===== config.mk =====
export PLATFORM = asap7
export DESIGN_NAME = uart_rx_arbiter
export DESIGN_NICKNAME = d
export VERILOG_FILES = /design/src/rtl/uart_rx_arbiter.sv
export SDC_FILE = /design/constraint.sdc
export NUM_CORES = 1
export LEC_CHECK = 0
export BUFFER_PORTS_ARGS = -buffer_cell BUFx2_ASAP7_75t_R
export CORE_MARGIN = 2
export CORE_UTILIZATION = 35
export CORNER = WC
export CTS_CLUSTER_SIZE = 16
export DETAILED_ROUTE_END_ITERATION = 8
export PLACE_DENSITY_LB_ADDON = 0.15
export SLEW_MARGIN = 0
export SYNTH_ARGS = -nofsm -noshare
export SYNTH_HDL_FRONTEND = slang
export SYNTH_SLANG_ARGS = --single-unit

===== constraint.sdc =====
# times in ps, capacitances in fF
create_clock -name clk -period 370 [get_ports clk]
set_clock_uncertainty 10 [all_clocks]
set_input_delay 111 -clock clk [delete_from_list [all_inputs] [get_ports clk]]
set_output_delay 111 -clock clk [all_outputs]
set_load 2 [all_outputs]

===== src/rtl/uart_rx_arbiter.sv =====
`default_nettype none
// ============================================================================
//  Module   : uart_rx_arbiter
//  Purpose  : Receive FIFO for UART bytes shared between two requesters with
//             round-robin arbitration, one grant pulse per delivered byte.
//  Revision : 1.0 - initial release
// ============================================================================
module uart_rx_arbiter #(
    parameter int W     = 8,
    parameter int DEPTH = 4,
    parameter int AW    = 2
) (
    input  logic          clk,
    input  logic          reset,
    input  logic          rx_done_tick,
    input  logic [W-1:0]  rx_data,
    input  logic          rd_req0,
    input  logic          rd_req1,
    output logic          gnt0,
    output logic          gnt1,
    output logic [W-1:0]  r_data,
    input  logic          clr_overrun,
    output logic          overrun,
    output logic          empty,
    output logic          full,
    output logic [AW:0]   count
);

    localparam logic [AW:0] c_FULL_COUNT = (AW+1)'(DEPTH);

    typedef enum logic [0:0] {
        S_IDLE  = 1'b0,
        S_GRANT = 1'b1
    } state_t;

    state_t         r_state;
    logic [W-1:0]   r_mem [DEPTH];
    logic [AW-1:0]  r_wr_ptr;
    logic [AW-1:0]  r_rd_ptr;
    logic [AW:0]    r_count;
    logic           r_empty;
    logic           r_full;
    logic           r_overrun;
    logic           r_gnt0;
    logic           r_gnt1;
    logic [W-1:0]   r_data_q;
    logic           r_prio;

    logic           w_pop;
    logic           w_push;
    logic           w_drop;
    logic           w_winner;
    logic [AW:0]    w_count_nxt;

    // A pop only happens from IDLE, so a full FIFO can still accept a byte
    // on the same edge that frees a slot.
    always_comb begin
        w_pop    = (r_state == S_IDLE) && !r_empty && (rd_req0 || rd_req1);
        w_push   = rx_done_tick && (!r_full || w_pop);
        w_drop   = rx_done_tick && r_full && !w_pop;
        w_winner = (rd_req0 && rd_req1) ? r_prio : rd_req1;
        w_count_nxt = r_count;
        if (w_push && !w_pop) begin
            w_count_nxt = r_count + (AW+1)'(1);
        end else if (w_pop && !w_push) begin
            w_count_nxt = r_count - (AW+1)'(1);
        end
    end

    always_ff @(posedge clk) begin
        if (w_push) begin
            r_mem[r_wr_ptr] <= rx_data;
        end
    end

    always_ff @(posedge clk or negedge reset) begin
        if (!reset) begin
            r_wr_ptr <= '0;
            r_rd_ptr <= '0;
            r_count  <= '0;
            r_empty  <= 1'b1;
            r_full   <= 1'b0;
        end else begin
            if (w_push) begin
                r_wr_ptr <= r_wr_ptr + AW'(1);
            end
            if (w_pop) begin
                r_rd_ptr <= r_rd_ptr + AW'(1);
            end
            r_count <= w_count_nxt;
            r_empty <= (w_count_nxt == '0);
            r_full  <= (w_count_nxt == c_FULL_COUNT);
        end
    end

    always_ff @(posedge clk or negedge reset) begin
        if (!reset) begin
            r_overrun <= 1'b0;
        end else if (w_drop) begin
            r_overrun <= 1'b1;
        end else if (clr_overrun) begin
            r_overrun <= 1'b0;
        end
    end

    // Grant FSM: the pop edge loads r_data and the grant, which then lasts
    // exactly the GRANT cycle. Priority moves away from whoever was served.
    always_ff @(posedge clk or negedge reset) begin
        if (!reset) begin
            r_state  <= S_IDLE;
            r_gnt0   <= 1'b0;
            r_gnt1   <= 1'b0;
            r_data_q <= '0;
            r_prio   <= 1'b0;
        end else begin
            case (r_state)
                S_IDLE: begin
                    if (w_pop) begin
                        r_data_q <= r_mem[r_rd_ptr];
                        r_gnt0   <= !w_winner;
                        r_gnt1   <= w_winner;
                        r_prio   <= !w_winner;
                        r_state  <= S_GRANT;
                    end
                end
                S_GRANT: begin
                    r_gnt0  <= 1'b0;
                    r_gnt1  <= 1'b0;
                    r_state <= S_IDLE;
                end
                default: begin
                    r_gnt0  <= 1'b0;
                    r_gnt1  <= 1'b0;
                    r_state <= S_IDLE;
                end
            endcase
        end
    end

    assign gnt0    = r_gnt0;
    assign gnt1    = r_gnt1;
    assign r_data  = r_data_q;
    assign overrun = r_overrun;
    assign empty   = r_empty;
    assign full    = r_full;
    assign count   = r_count;

endmodule
`default_nettype wire


==> results of run 1 <==
==> final cells by class <==
type | instances | area share [%]
Clock buffer | 7 | 1.98
Clock inverter | 1 | 0.251
Inverter | 39 | 3.83
Multi-Input combinational cell | 160 | 35.0
Sequential cell | 54 | 38.0
Tap cell | 74 | 4.64
Tie cell | 22 | 2.07
Timing Repair Buffer | 78 | 14.1
Timing Repair inverter | 1 | 0.125
==> per-layer routing <==
metal / GRT usage (%) / vias to the layer above
M7: 0 / -
M6: 0 / 0
M5: 1.55 / 0
M4: 1.29 / 25
M3: 7.73 / 90
M2: 10.8 / 1418
M1: - / 1041
==> cells in the final DEF (no fill, tap or decap), types with 19 or more instances in the layout <==
master	synthesis	layout
BUFx2	11	56
INVx1	38	35
OA21x2	22	22
TIEHIx1	1	22
DFFASRHQNx1	22	22
NAND2x1	31	30
AO21x1	23	23
OA211x2	19	20
BUFx3	5	19
DFFHQNx1	32	32
==> flip-flops by register name (all words and copies together) (netlist names) <==
signal,flops
r_rd_ptr,2
full,1
r_mem,32
count,3
r_wr_ptr,2
gnt1,1
r_prio,1
empty,1
overrun,1
r_data,8
r_state,1
gnt0,1
==> metrics by stage <==
stage	util [%]	setup TNS [ps]	instance area, µm²	hold slack [ps]	instances
floorplan	-	-281	38.2	58.2	291
global placement	41.6	-472	42.2	67.9	398
detailed placement	41.6	-472	42.2	68.5	398
CTS	44.9	-174	45.5	12.1	428
global route	45.8	-737	46.5	10.3	436
finish	45.8	-124	46.5	14.1	436
==> how the worst min path moves through the flow <==
stage	end	slack, ps
final	count[2]	14
after global routing	count[1]	10
after CTS	count[0]	12
after detailed placement	r_mem[2][0]	68
after global placement	r_mem[2][0]	68
after floorplan	empty	58
==> what timing repair did <==
action                                  CTS  global route
gates resized for setup                  26            12
gates cloned                              2             1
endpoints found under the setup margin   42            53
setup buffers                            20             7
pin swaps                                 7            15
==> worst register-to-register path, stage by stage, from the launching register on <==
cell and delay [ps]:
DFFASRHQNx1 107, AND2x2 42, OAI21x1 22, INVx2 32, OA211x2 64, BUFx6f 41, NOR2x1 20, AO21x1 25
==> logic make-up (layout without fill, tap and decap cells) <==
logic type	after synthesis	in the layout	share of synthesized area, %
buf+inv	56	126	8.50
other cells	1	22	0.120
flops	54	54	48.4
compound gates	76	77	21.9
simple gates	77	77	18.5
xor+xnor	6	6	2.67
==> power groups by stage <==
stage	Combinational (mW)	Clock [mW]	Sequential [mW]
floorplan	0.314	0	0.302
global placement	0.365	0	0.304
detailed placement	0.366	0	0.304
CTS	0.416	0.0847	0.297
global route	0.456	0.0882	0.302
finish	0.432	0.0825	0.297
==> results.md, run 1 <==
* M3 wire length at 328 µm
* Max_cap viols at 0
* Synth Flop Type: DFFHQNx1
* Failing checks: setup timing
* FMAX at 2540 MHz
* GRT Util Overall at 4.34%
* R2r setup slk at -11 ps
* HP Class: primary input to async pin
* Avg Inst Size Synth at 0.135 µm²
* Slowest stage delay, CP at 107 ps
* Synth Register Bits at 54
* Gpl congestion at 0.546
* Worst-margin pin slew at 137 ps
* CTS buffer count at 5
* Synthesized instance count at 270
* CTS tree: done
* Dominant cells by area after synthesis: DFFHQNx1 (26%), DFFASRHQNx1 (23%), NAND2x1 (7.4%)
* Critical Path Sink: empty
* P&R area growth vs syn at 27.2%
* Drt pass-1 iters at 4
* FILL cells at 552
* Outcome: finished with violations
* Max-slew headroom at 57.2%
* Die area at 202 µm²
* ANT nets after route at 0
* RR Startpoint: empty
* Pleak at 482 nW
* Die W at 14.2 µm
* WL/cell at 1.66 µm
* FP Rows at 37
* CP Data Required Time at 249 ps
* Worst IR drop on VDD at 0.00665 V
* CP startpoint: empty
* Fin. Hold Viols at 0
* Net load switching power at 0.278 mW
* Total of warnings raised by yosys at 1
* Logic pwr share at 53.2%
* Wire length on M4 at 44 µm
* Cell Chain, Critical Path: BUFx3, INVx2, BUFx6f
* CP max-delay cell: DFFASRHQNx1
* Vias at 2574
* Top sig layer: M5
* Core area at 101 µm²
* Distinct cells, synth at 25
* Multi-input logic area at 16.3 µm²
* # diodes at 0
* Total power at 0.812 mW
* RSZ-0062 raised after global routing: yes
* Synth top area share at 25.5%
* Commonest cells post-synth: INVx1 (38), DFFHQNx1 (32), NAND2x1 (31)
* Post-synth top area cell: DFFHQNx1
* Sw Share at 34.3%
* Synth async-reset ratio at 40.7%
* Final period utilization at 106%
* Setup Viol. Count Final at 23
* Sequential area share after synthesis at 48.4%
* Largest net degree at the start of global routing at 34
* H-tree Lvls at 2
* Flop pwr share at 36.6%
* Initial core utilization at 36.0%
* WL final at 722 µm
* R2R cell count at 7
* Synth Cell Area at 36.5 µm²
* Root buf cell: BUFx2
* Buffers on Ports at 29
* Peak fanout along the critical path at 2
* Clock power share at 10.2%
* Pins Over Slew Limit at 0
* Min Tclk post-route at 394 ps
* Dpl ws at -22.5 ps
* DRC Markers at 0
* Fraction of final layout cells sized beyond drive strength 1 at 42.0%
* Clock buffer depth at 2
* Worst skew pair latency at 90 ps
* Arrival @ worst endpoint at 273 ps
* Final worst slack at -23.8 ps
* Nets at 375
* I/O Pins at 30
* 1st-iter DRT viols at 55
* Register area at 17.7 µm²
* Hpwl dp at 486 µm
* WP depth at 3
* Grt total ovfl at 0
* Setup CP Type: flop to output port
* DRT M2 WL at 324 µm
* Most frequent cell after synthesis: INVx1
* Top Family by Delay on Critical Path: flip-flops
* Critical R2R Capture: r_mem[3][6]
* Int Power at 0.533 mW
* Clk sink count at 54
* Die height at 14.2 µm
* First-pass GRT wire length at 1110 µm
* PD cells at 17500 mW/mm²
* Vias/cell at 5.90
* Hold buffer count at CTS at 0
* CP endpoint kind: output port
* Clock-pin slew on the worst setup and hold paths at 76 ps
* Worst path bufs/invs at 3
* Startpoint types: flop
* Number of global-route vias before repair at 2219
Power figures use the tool's default switching activity.
==> inputs of run 2 (changes only) <==
Settings changed: ABC_AREA from default to 1.
==> results.md, run 2 <==
* Worst skew pair latency at 88 ps (was 90 ps)
* Area after DPL at 43.3 µm² (was 42.2 µm²)
* CP endpoint kind: output port (unchanged)
* Post-synth top area cell: DFFHQNx1 (unchanged)
* Gpl congestion at 0.533 (was 0.546)
* Synth Flop Type: DFFHQNx1 (unchanged)
* Critical R2R Capture: r_mem[3][5] (was r_mem[3][6])
* Commonest non-fill, non-tap cells in the layout: BUFx2 (49), OAI21x1 (41), AO21x1 (34) (was BUFx2 (56), INVx1 (35), DFFHQNx1 (32))
* Worst path bufs/invs at 3 (unchanged)
* Arrival @ worst endpoint at 284 ps (was 273 ps)
* Top Family by Delay on Critical Path: flip-flops (unchanged)
* CP max-delay cell: DFFASRHQNx1 (unchanged)
* First-pass GRT wire length at 1190 µm (was 1110 µm)
* Max-slew headroom at 57.9% (was 57.2%)
* Cell Chain, Critical Path: BUFx3, INVx2, BUFx6f (unchanged)
* Clock buffer depth at 2 (unchanged)
* Pins Over Slew Limit at 0 (unchanged)
* RR Startpoint: empty (unchanged)
* Hold buffer count at CTS at 0 (unchanged)
* P&R area growth vs syn at 34.6% (was 27.2%)
* Synth top area share at 25.2% (was 25.5%)
* Number of global-route vias before repair at 2376 (was 2219)
* Setup CP Type: flop to output port (unchanged)
* HP Class: primary input to async pin (unchanged)
* Commonest cells post-synth: OAI21x1 (41), NAND2x1 (36), INVx1 (35) (was INVx1 (38), DFFHQNx1 (32), NAND2x1 (31))
* Vias/cell at 5.63 (was 5.90)
* DRC Markers at 0 (unchanged)
* WL/cell at 1.66 µm (about the same)
* Buffers on Ports at 29 (unchanged)
* Startpoint types: flop (unchanged)
* Final worst slack at -35.4 ps (was -23.8 ps)
* PD cells at 15900 mW/mm² (was 17500 mW/mm²)
* Min Tclk post-route at 405 ps (was 394 ps)
* Die area at 204 µm² (was 202 µm²)
* Setup Viol. Count Final at 40 (was 23)
* Largest net degree at the start of global routing at 21 (was 34)
* CP Data Required Time at 249 ps (about the same)
* CTS tree: done (unchanged)
* Die W at 14.3 µm (was 14.2 µm)
* ANT nets after route at 0 (unchanged)
* Hpwl dp at 506 µm (was 486 µm)
* Pleak at 568 nW (was 482 nW)
* Root buf cell: BUFx2 (unchanged)
* Final period utilization at 110% (was 106%)
* FP Rows at 37 (unchanged)
* Clock-pin slew on the worst setup and hold paths at 75 ps (was 76 ps)
* WP depth at 3 (unchanged)
* FMAX at 2470 MHz (was 2540 MHz)
* Most frequent cell after synthesis: OAI21x1 (was INVx1)
* Die height at 14.3 µm (was 14.2 µm)
* Outcome: finished with violations (unchanged)
* 1st-iter DRT viols at 28 (was 55)
* Final instance area at 49.9 µm² (was 46.5 µm²)
* Synth async-reset ratio at 40.7% (unchanged)
* WHS at 15.1 ps (was 14.1 ps)
* Failing checks: setup timing (unchanged)
* Synth Register Bits at 54 (unchanged)
* Clk sink count at 54 (unchanged)
* Worst IR drop on VDD at 0.00501 V (was 0.00665 V)
* Synth Cell Area at 37.1 µm² (was 36.5 µm²)
* Avg Inst Size Synth at 0.142 µm² (was 0.135 µm²)
* Drt pass-1 iters at 2 (was 4)
* # diodes at 0 (unchanged)
* Grt total ovfl at 0 (unchanged)
* Peak fanout along the critical path at 2 (unchanged)
* Nets at 380 (was 375)
* Worst-margin pin slew at 135 ps (was 137 ps)
* Vias at 2484 (was 2574)
* Fraction of final layout cells sized beyond drive strength 1 at 37.9% (was 42.0%)
* Slowest stage delay, CP at 122 ps (was 107 ps)
* WL final at 731 µm (was 722 µm)
* Initial core utilization at 36.4% (was 36.0%)
* CTS buffer count at 5 (unchanged)
* Total of warnings raised by yosys at 1 (unchanged)
* R2R cell count at 7 (unchanged)
* Distinct cells, synth at 23 (was 25)
* Fin. Hold Viols at 0 (unchanged)
* Sequential area share after synthesis at 47.7% (was 48.4%)
* GRT Util Overall at 4.42% (was 4.34%)
* RSZ-0062 raised after global routing: yes (unchanged)
* H-tree Lvls at 2 (unchanged)
* I/O Pins at 30 (unchanged)
* Commonest non-fill, non-tap cell in the layout: BUFx2 (unchanged)
* Core area at 102 µm² (was 101 µm²)
* Max_cap viols at 0 (unchanged)
* Dominant cells by area after synthesis: DFFHQNx1 (25%), DFFASRHQNx1 (22%), OAI21x1 (13%) (was DFFHQNx1 (26%), DFFASRHQNx1 (23%), NAND2x1 (7.4%))
* Largest Register: r_mem (unchanged)
* R2r setup slk at -31 ps (was -11 ps)
* Largest register FFs at 32 (unchanged)
* Synthesized instance count at 262 (was 270)
-- run 2: cell count changes in the layout (fill, tap and decap cells not counted), moves of 11 or more --
| cell | delta |
|---|---|
| AND3x1 | -12 |
| AO21x1 | +11 |
| OA211x2 | -20 |
| OA21x2 | -20 |
| NAND2x2 | +12 |
| OAI21x1 | +38 |
-- run 2: cell type report --
class                   count  area, µm²
clock buffers               8      0.773
fillers                   541       52.1
inverters                  35       1.66
multi-input cells         161       18.2
flip-flops and latches     54       17.7
well taps                  74       2.16
tie cells                  22      0.962
repair buffers             87       8.46
-- run 2: metal layers --
layer / GRT usage, % / wire, µm / vias to the layer above
M7: 0 / 0 / -
M6: 0 / 0 / 0
M5: 1.05 / 16 / 0
M4: 1.53 / 41 / 20
M3: 8.49 / 348 / 80
M2: 10.4 / 326 / 1363
M1: - / - / 1021
-- run 2: metrics by stage --
stage | utilization (%) | power [mW] | setup slack (ps) | cells | TNS, ps
2_1_floorplan | - | 0.573 | -36.1 | 283 | -870
3_3_place_gp | 42.4 | 0.636 | -50.1 | 396 | -1661
5_1_grt | 48.9 | 0.827 | -51.0 | 441 | -1718
6_report | 48.9 | 0.792 | -35.4 | 441 | -973
3_5_place_dp | 42.4 | 0.639 | -53.6 | 396 | -1758
4_1_cts | 47.1 | 0.770 | -38.3 | 432 | -670
-- run 2: kinds of logic (layout without fill, tap and decap cells) --
| logic type | after synthesis | count (layout) | synth area share (%) |
|---|---|---|---|
| compound gates | 86 | 86 | 24.5 |
| xor+xnor | 5 | 5 | 2.16 |
| buf+inv | 47 | 130 | 7.20 |
| flops | 54 | 54 | 47.7 |
| other cells | 1 | 22 | 0.118 |
| simple gates | 69 | 70 | 18.4 |
-- run 2: worst reg2reg max path: stages, from the launching register on --
cell and delay [ps]:
DFFASRHQNx1 122, NAND2x2 36, NOR2x2 28, OA21x2 50, NAND2x2 36, BUFx6f 36
NOR2x2 32, OAI21x1 27
-- run 2: worst max path at each step --
stage,slack (ps),start,endpoint
after floorplan,-36,empty,r_mem[3][6]
after global placement,-50,rd_req0,r_mem[1][4]
after detailed placement,-54,rd_req0,r_mem[1][0]
after CTS,-38,empty,empty
after global routing,-51,empty,empty
final,-35,empty,empty
-- run 2: where the power goes --
part,total [mW],switching [mW],internal [mW]
combinational,0.430,0.209,0.221
sequential,0.294,0.0436,0.250
clock,0.0672,0.0415,0.0257
-- run 2: timing repair --
item	4_1_cts	5_1_grt
resized for setup	59	23
setup endpoints to repair	54	56
setup buffers	24	12
cloned	4	0
pin swaps	7	8
==> inputs of run 3 (changes only) <==
Settings changed: CORE_MARGIN 2 to default.
==> results.md, run 3 (synthesis results as in run 2) <==
* Max_cap viols at 0 (unchanged)
* CP Data Required Time at 423 ps (was 249 ps)
* Clock buffer depth at 2 (unchanged)
* Largest register FFs at 32 (unchanged)
* Wire length on M4 at 46 µm (was 41 µm)
* First-pass GRT wire length at 1140 µm (was 1190 µm)
* H-tree Lvls at 2 (unchanged)
* Number of global-route vias before repair at 2412 (was 2376)
* Die height at 12.3 µm (was 14.3 µm)
* Largest Register: r_mem (unchanged)
* Logic pwr share at 52.4% (was 54.4%)
* WL final at 682 µm (was 731 µm)
* DRC Markers at 0 (unchanged)
* ANT nets after route at 0 (unchanged)
* Clk sink count at 54 (unchanged)
* Commonest non-fill, non-tap cells in the layout: BUFx2 (50), OAI21x1 (41), AO21x1 (34) (was BUFx2 (49), OAI21x1 (41), AO21x1 (34))
* WHS at 12.4 ps (was 15.1 ps)
* M3 wire length at 319 µm (was 348 µm)
* Clock-pin slew on the worst setup and hold paths at 75 ps (about the same)
* Hold buffer count at CTS at 0 (unchanged)
* CP endpoint kind: flop (was output port)
* FP Rows at 37 (unchanged)
* Core area at 102 µm² (about the same)
* Outcome: finished with violations (unchanged)
* Vias/cell at 5.60 (was 5.63)
* Peak fanout along the critical path at 8 (was 2)
* Worst IR drop on VDD at 0.00473 V (was 0.00501 V)
* Flop pwr share at 39.0% (was 37.2%)
* R2R cell count at 7 (unchanged)
* Setup CP Type: flop to flop (was flop to output port)
* DRT M2 WL at 298 µm (was 326 µm)
* HP Class: primary input to async pin (unchanged)
* CTS buffer count at 5 (unchanged)
* Buffers on Ports at 29 (unchanged)
* Vias at 2434 (was 2484)
* Root buf cell: BUFx2 (unchanged)
* Gpl congestion at 0.521 (was 0.533)
* Initial core utilization at 36.2% (was 36.4%)
* Grt total ovfl at 0 (unchanged)
* Arrival @ worst endpoint at 461 ps (was 284 ps)
* Largest net degree at the start of global routing at 21 (unchanged)
* Sw Share at 37.4% (was 37.1%)
* Startpoint types: flop (unchanged)
* Int Power at 0.472 mW (was 0.497 mW)
* PD cells at 15700 mW/mm² (was 15900 mW/mm²)
* RSZ-0062 raised after global routing: yes (unchanged)
* Fin Setup TNS at -910 ps (was -973 ps)
* Nets at 374 (was 380)
* FILL cells at 580 (was 541)
* Setup Viol. Count Final at 44 (was 40)
* FMAX at 2450 MHz (was 2470 MHz)
* Top sig layer: M5 (unchanged)
* P&R area growth vs syn at 29.5% (was 34.6%)
* Min Tclk post-route at 408 ps (was 405 ps)
* Clock power share at 8.5% (about the same)
* Commonest non-fill, non-tap cell in the layout: BUFx2 (unchanged)
* Fin. Hold Viols at 0 (unchanged)
* Multi-input logic area at 17.6 µm² (was 18.2 µm²)
* WL/cell at 1.57 µm (was 1.66 µm)
* RR Startpoint: empty (unchanged)
* Worst skew pair latency at 88 ps (about the same)
* Register area at 17.7 µm² (unchanged)
* CTS tree: done (unchanged)
* Pleak at 520 nW (was 568 nW)
* Failing checks: setup timing (unchanged)
* Net load switching power at 0.282 mW (was 0.294 mW)
* 1st-iter DRT viols at 48 (was 28)
* Final period utilization at 110% (about the same)
* Die area at 151 µm² (was 204 µm²)
* # diodes at 0 (unchanged)
* Pins Over Slew Limit at 0 (unchanged)
* Worst-margin pin slew at 130 ps (was 135 ps)
* CP startpoint: empty (unchanged)
* Final worst slack at -38.0 ps (was -35.4 ps)
* Fraction of final layout cells sized beyond drive strength 1 at 34.1% (was 37.9%)
* Hpwl dp at 474 µm (was 506 µm)
* GRT Util Overall at 5.91% (was 4.42%)
* Max-slew headroom at 59.4% (was 57.9%)
* Drt pass-1 iters at 3 (was 2)
* Die W at 12.3 µm (was 14.3 µm)
* I/O Pins at 30 (unchanged)
-- run 3: cell count changes in the layout (fill, tap and decap cells not counted), sizes merged --
| cell | delta |
|---|---|
| NOR2 | +1 |
| INV | +2 |
| BUF | -9 |
-- run 3: per-layer routing --
metal	vias up	global-route usage, %
M6	0	0
M3	79	11.7
M4	19	1.75
M7	-	0
M2	1324	14.0
M5	0	1.35
M1	1012	-
-- run 3: stage by stage --
stage / cell area (µm²) / power [mW] / std cells / setup WS, ps / util [%]
6_report: 48.0 / 0.754 / 435 / -38.0 / 46.9
2_1_floorplan: 38.6 / 0.573 / 283 / -36.1 / -
4_1_cts: 47.1 / 0.747 / 430 / -39.9 / 46.0
3_3_place_gp: 43.6 / 0.634 / 401 / -48.5 / 42.5
3_5_place_dp: 43.6 / 0.637 / 401 / -52.3 / 42.5
5_1_grt: 48.0 / 0.790 / 435 / -51.1 / 46.9
-- run 3: timing repair --
| item | CTS | global route |
|---|---|---|
| cloned | 4 | 0 |
| setup buffers | 18 | 5 |
| gates resized for setup | 39 | 10 |
| pin swaps | 5 | 5 |
| endpoints found under the setup margin | 56 | 62 |
-- run 3: final timing paths --
kind / slack, ps / endpoint
setup / recovery: -38 / r_mem[1][2]
hold / removal: 12 / r_data[2]
setup reg to reg: -38 / r_mem[1][2]
hold reg to reg: 63 / r_mem[0][7]
max in group asynchronous: 237 / r_data[5]
min in group clk: 31 / overrun
-- run 3: critical path: stages, from the launching register on --
cell and delay [ps]:
DFFASRHQNx1 122, NAND2x2 35, NOR2x2 28, OA21x2 49, NAND2x2 38, BUFx6f 37
NOR2x2 34, OAI21x1 29
-- run 3: area by class of cell --
cell class	count	area share, %
Inverter	35	3.34
Sequential cell	54	36.8
Tie cell	22	2.00
Tap cell	74	4.49
Multi-Input combinational cell	162	36.6
Clock inverter	2	0.304
Clock buffer	6	1.18
Timing Repair Buffer	80	15.3
-- run 3: power groups by stage --
stage	clock [mW]	sequential [mW]	combinational [mW]
2_1_floorplan	0	0.300	0.273
3_3_place_gp	0	0.304	0.330
3_5_place_dp	0	0.304	0.333
4_1_cts	0.0667	0.295	0.385
5_1_grt	0.0705	0.299	0.420
6_report	0.0645	0.294	0.396
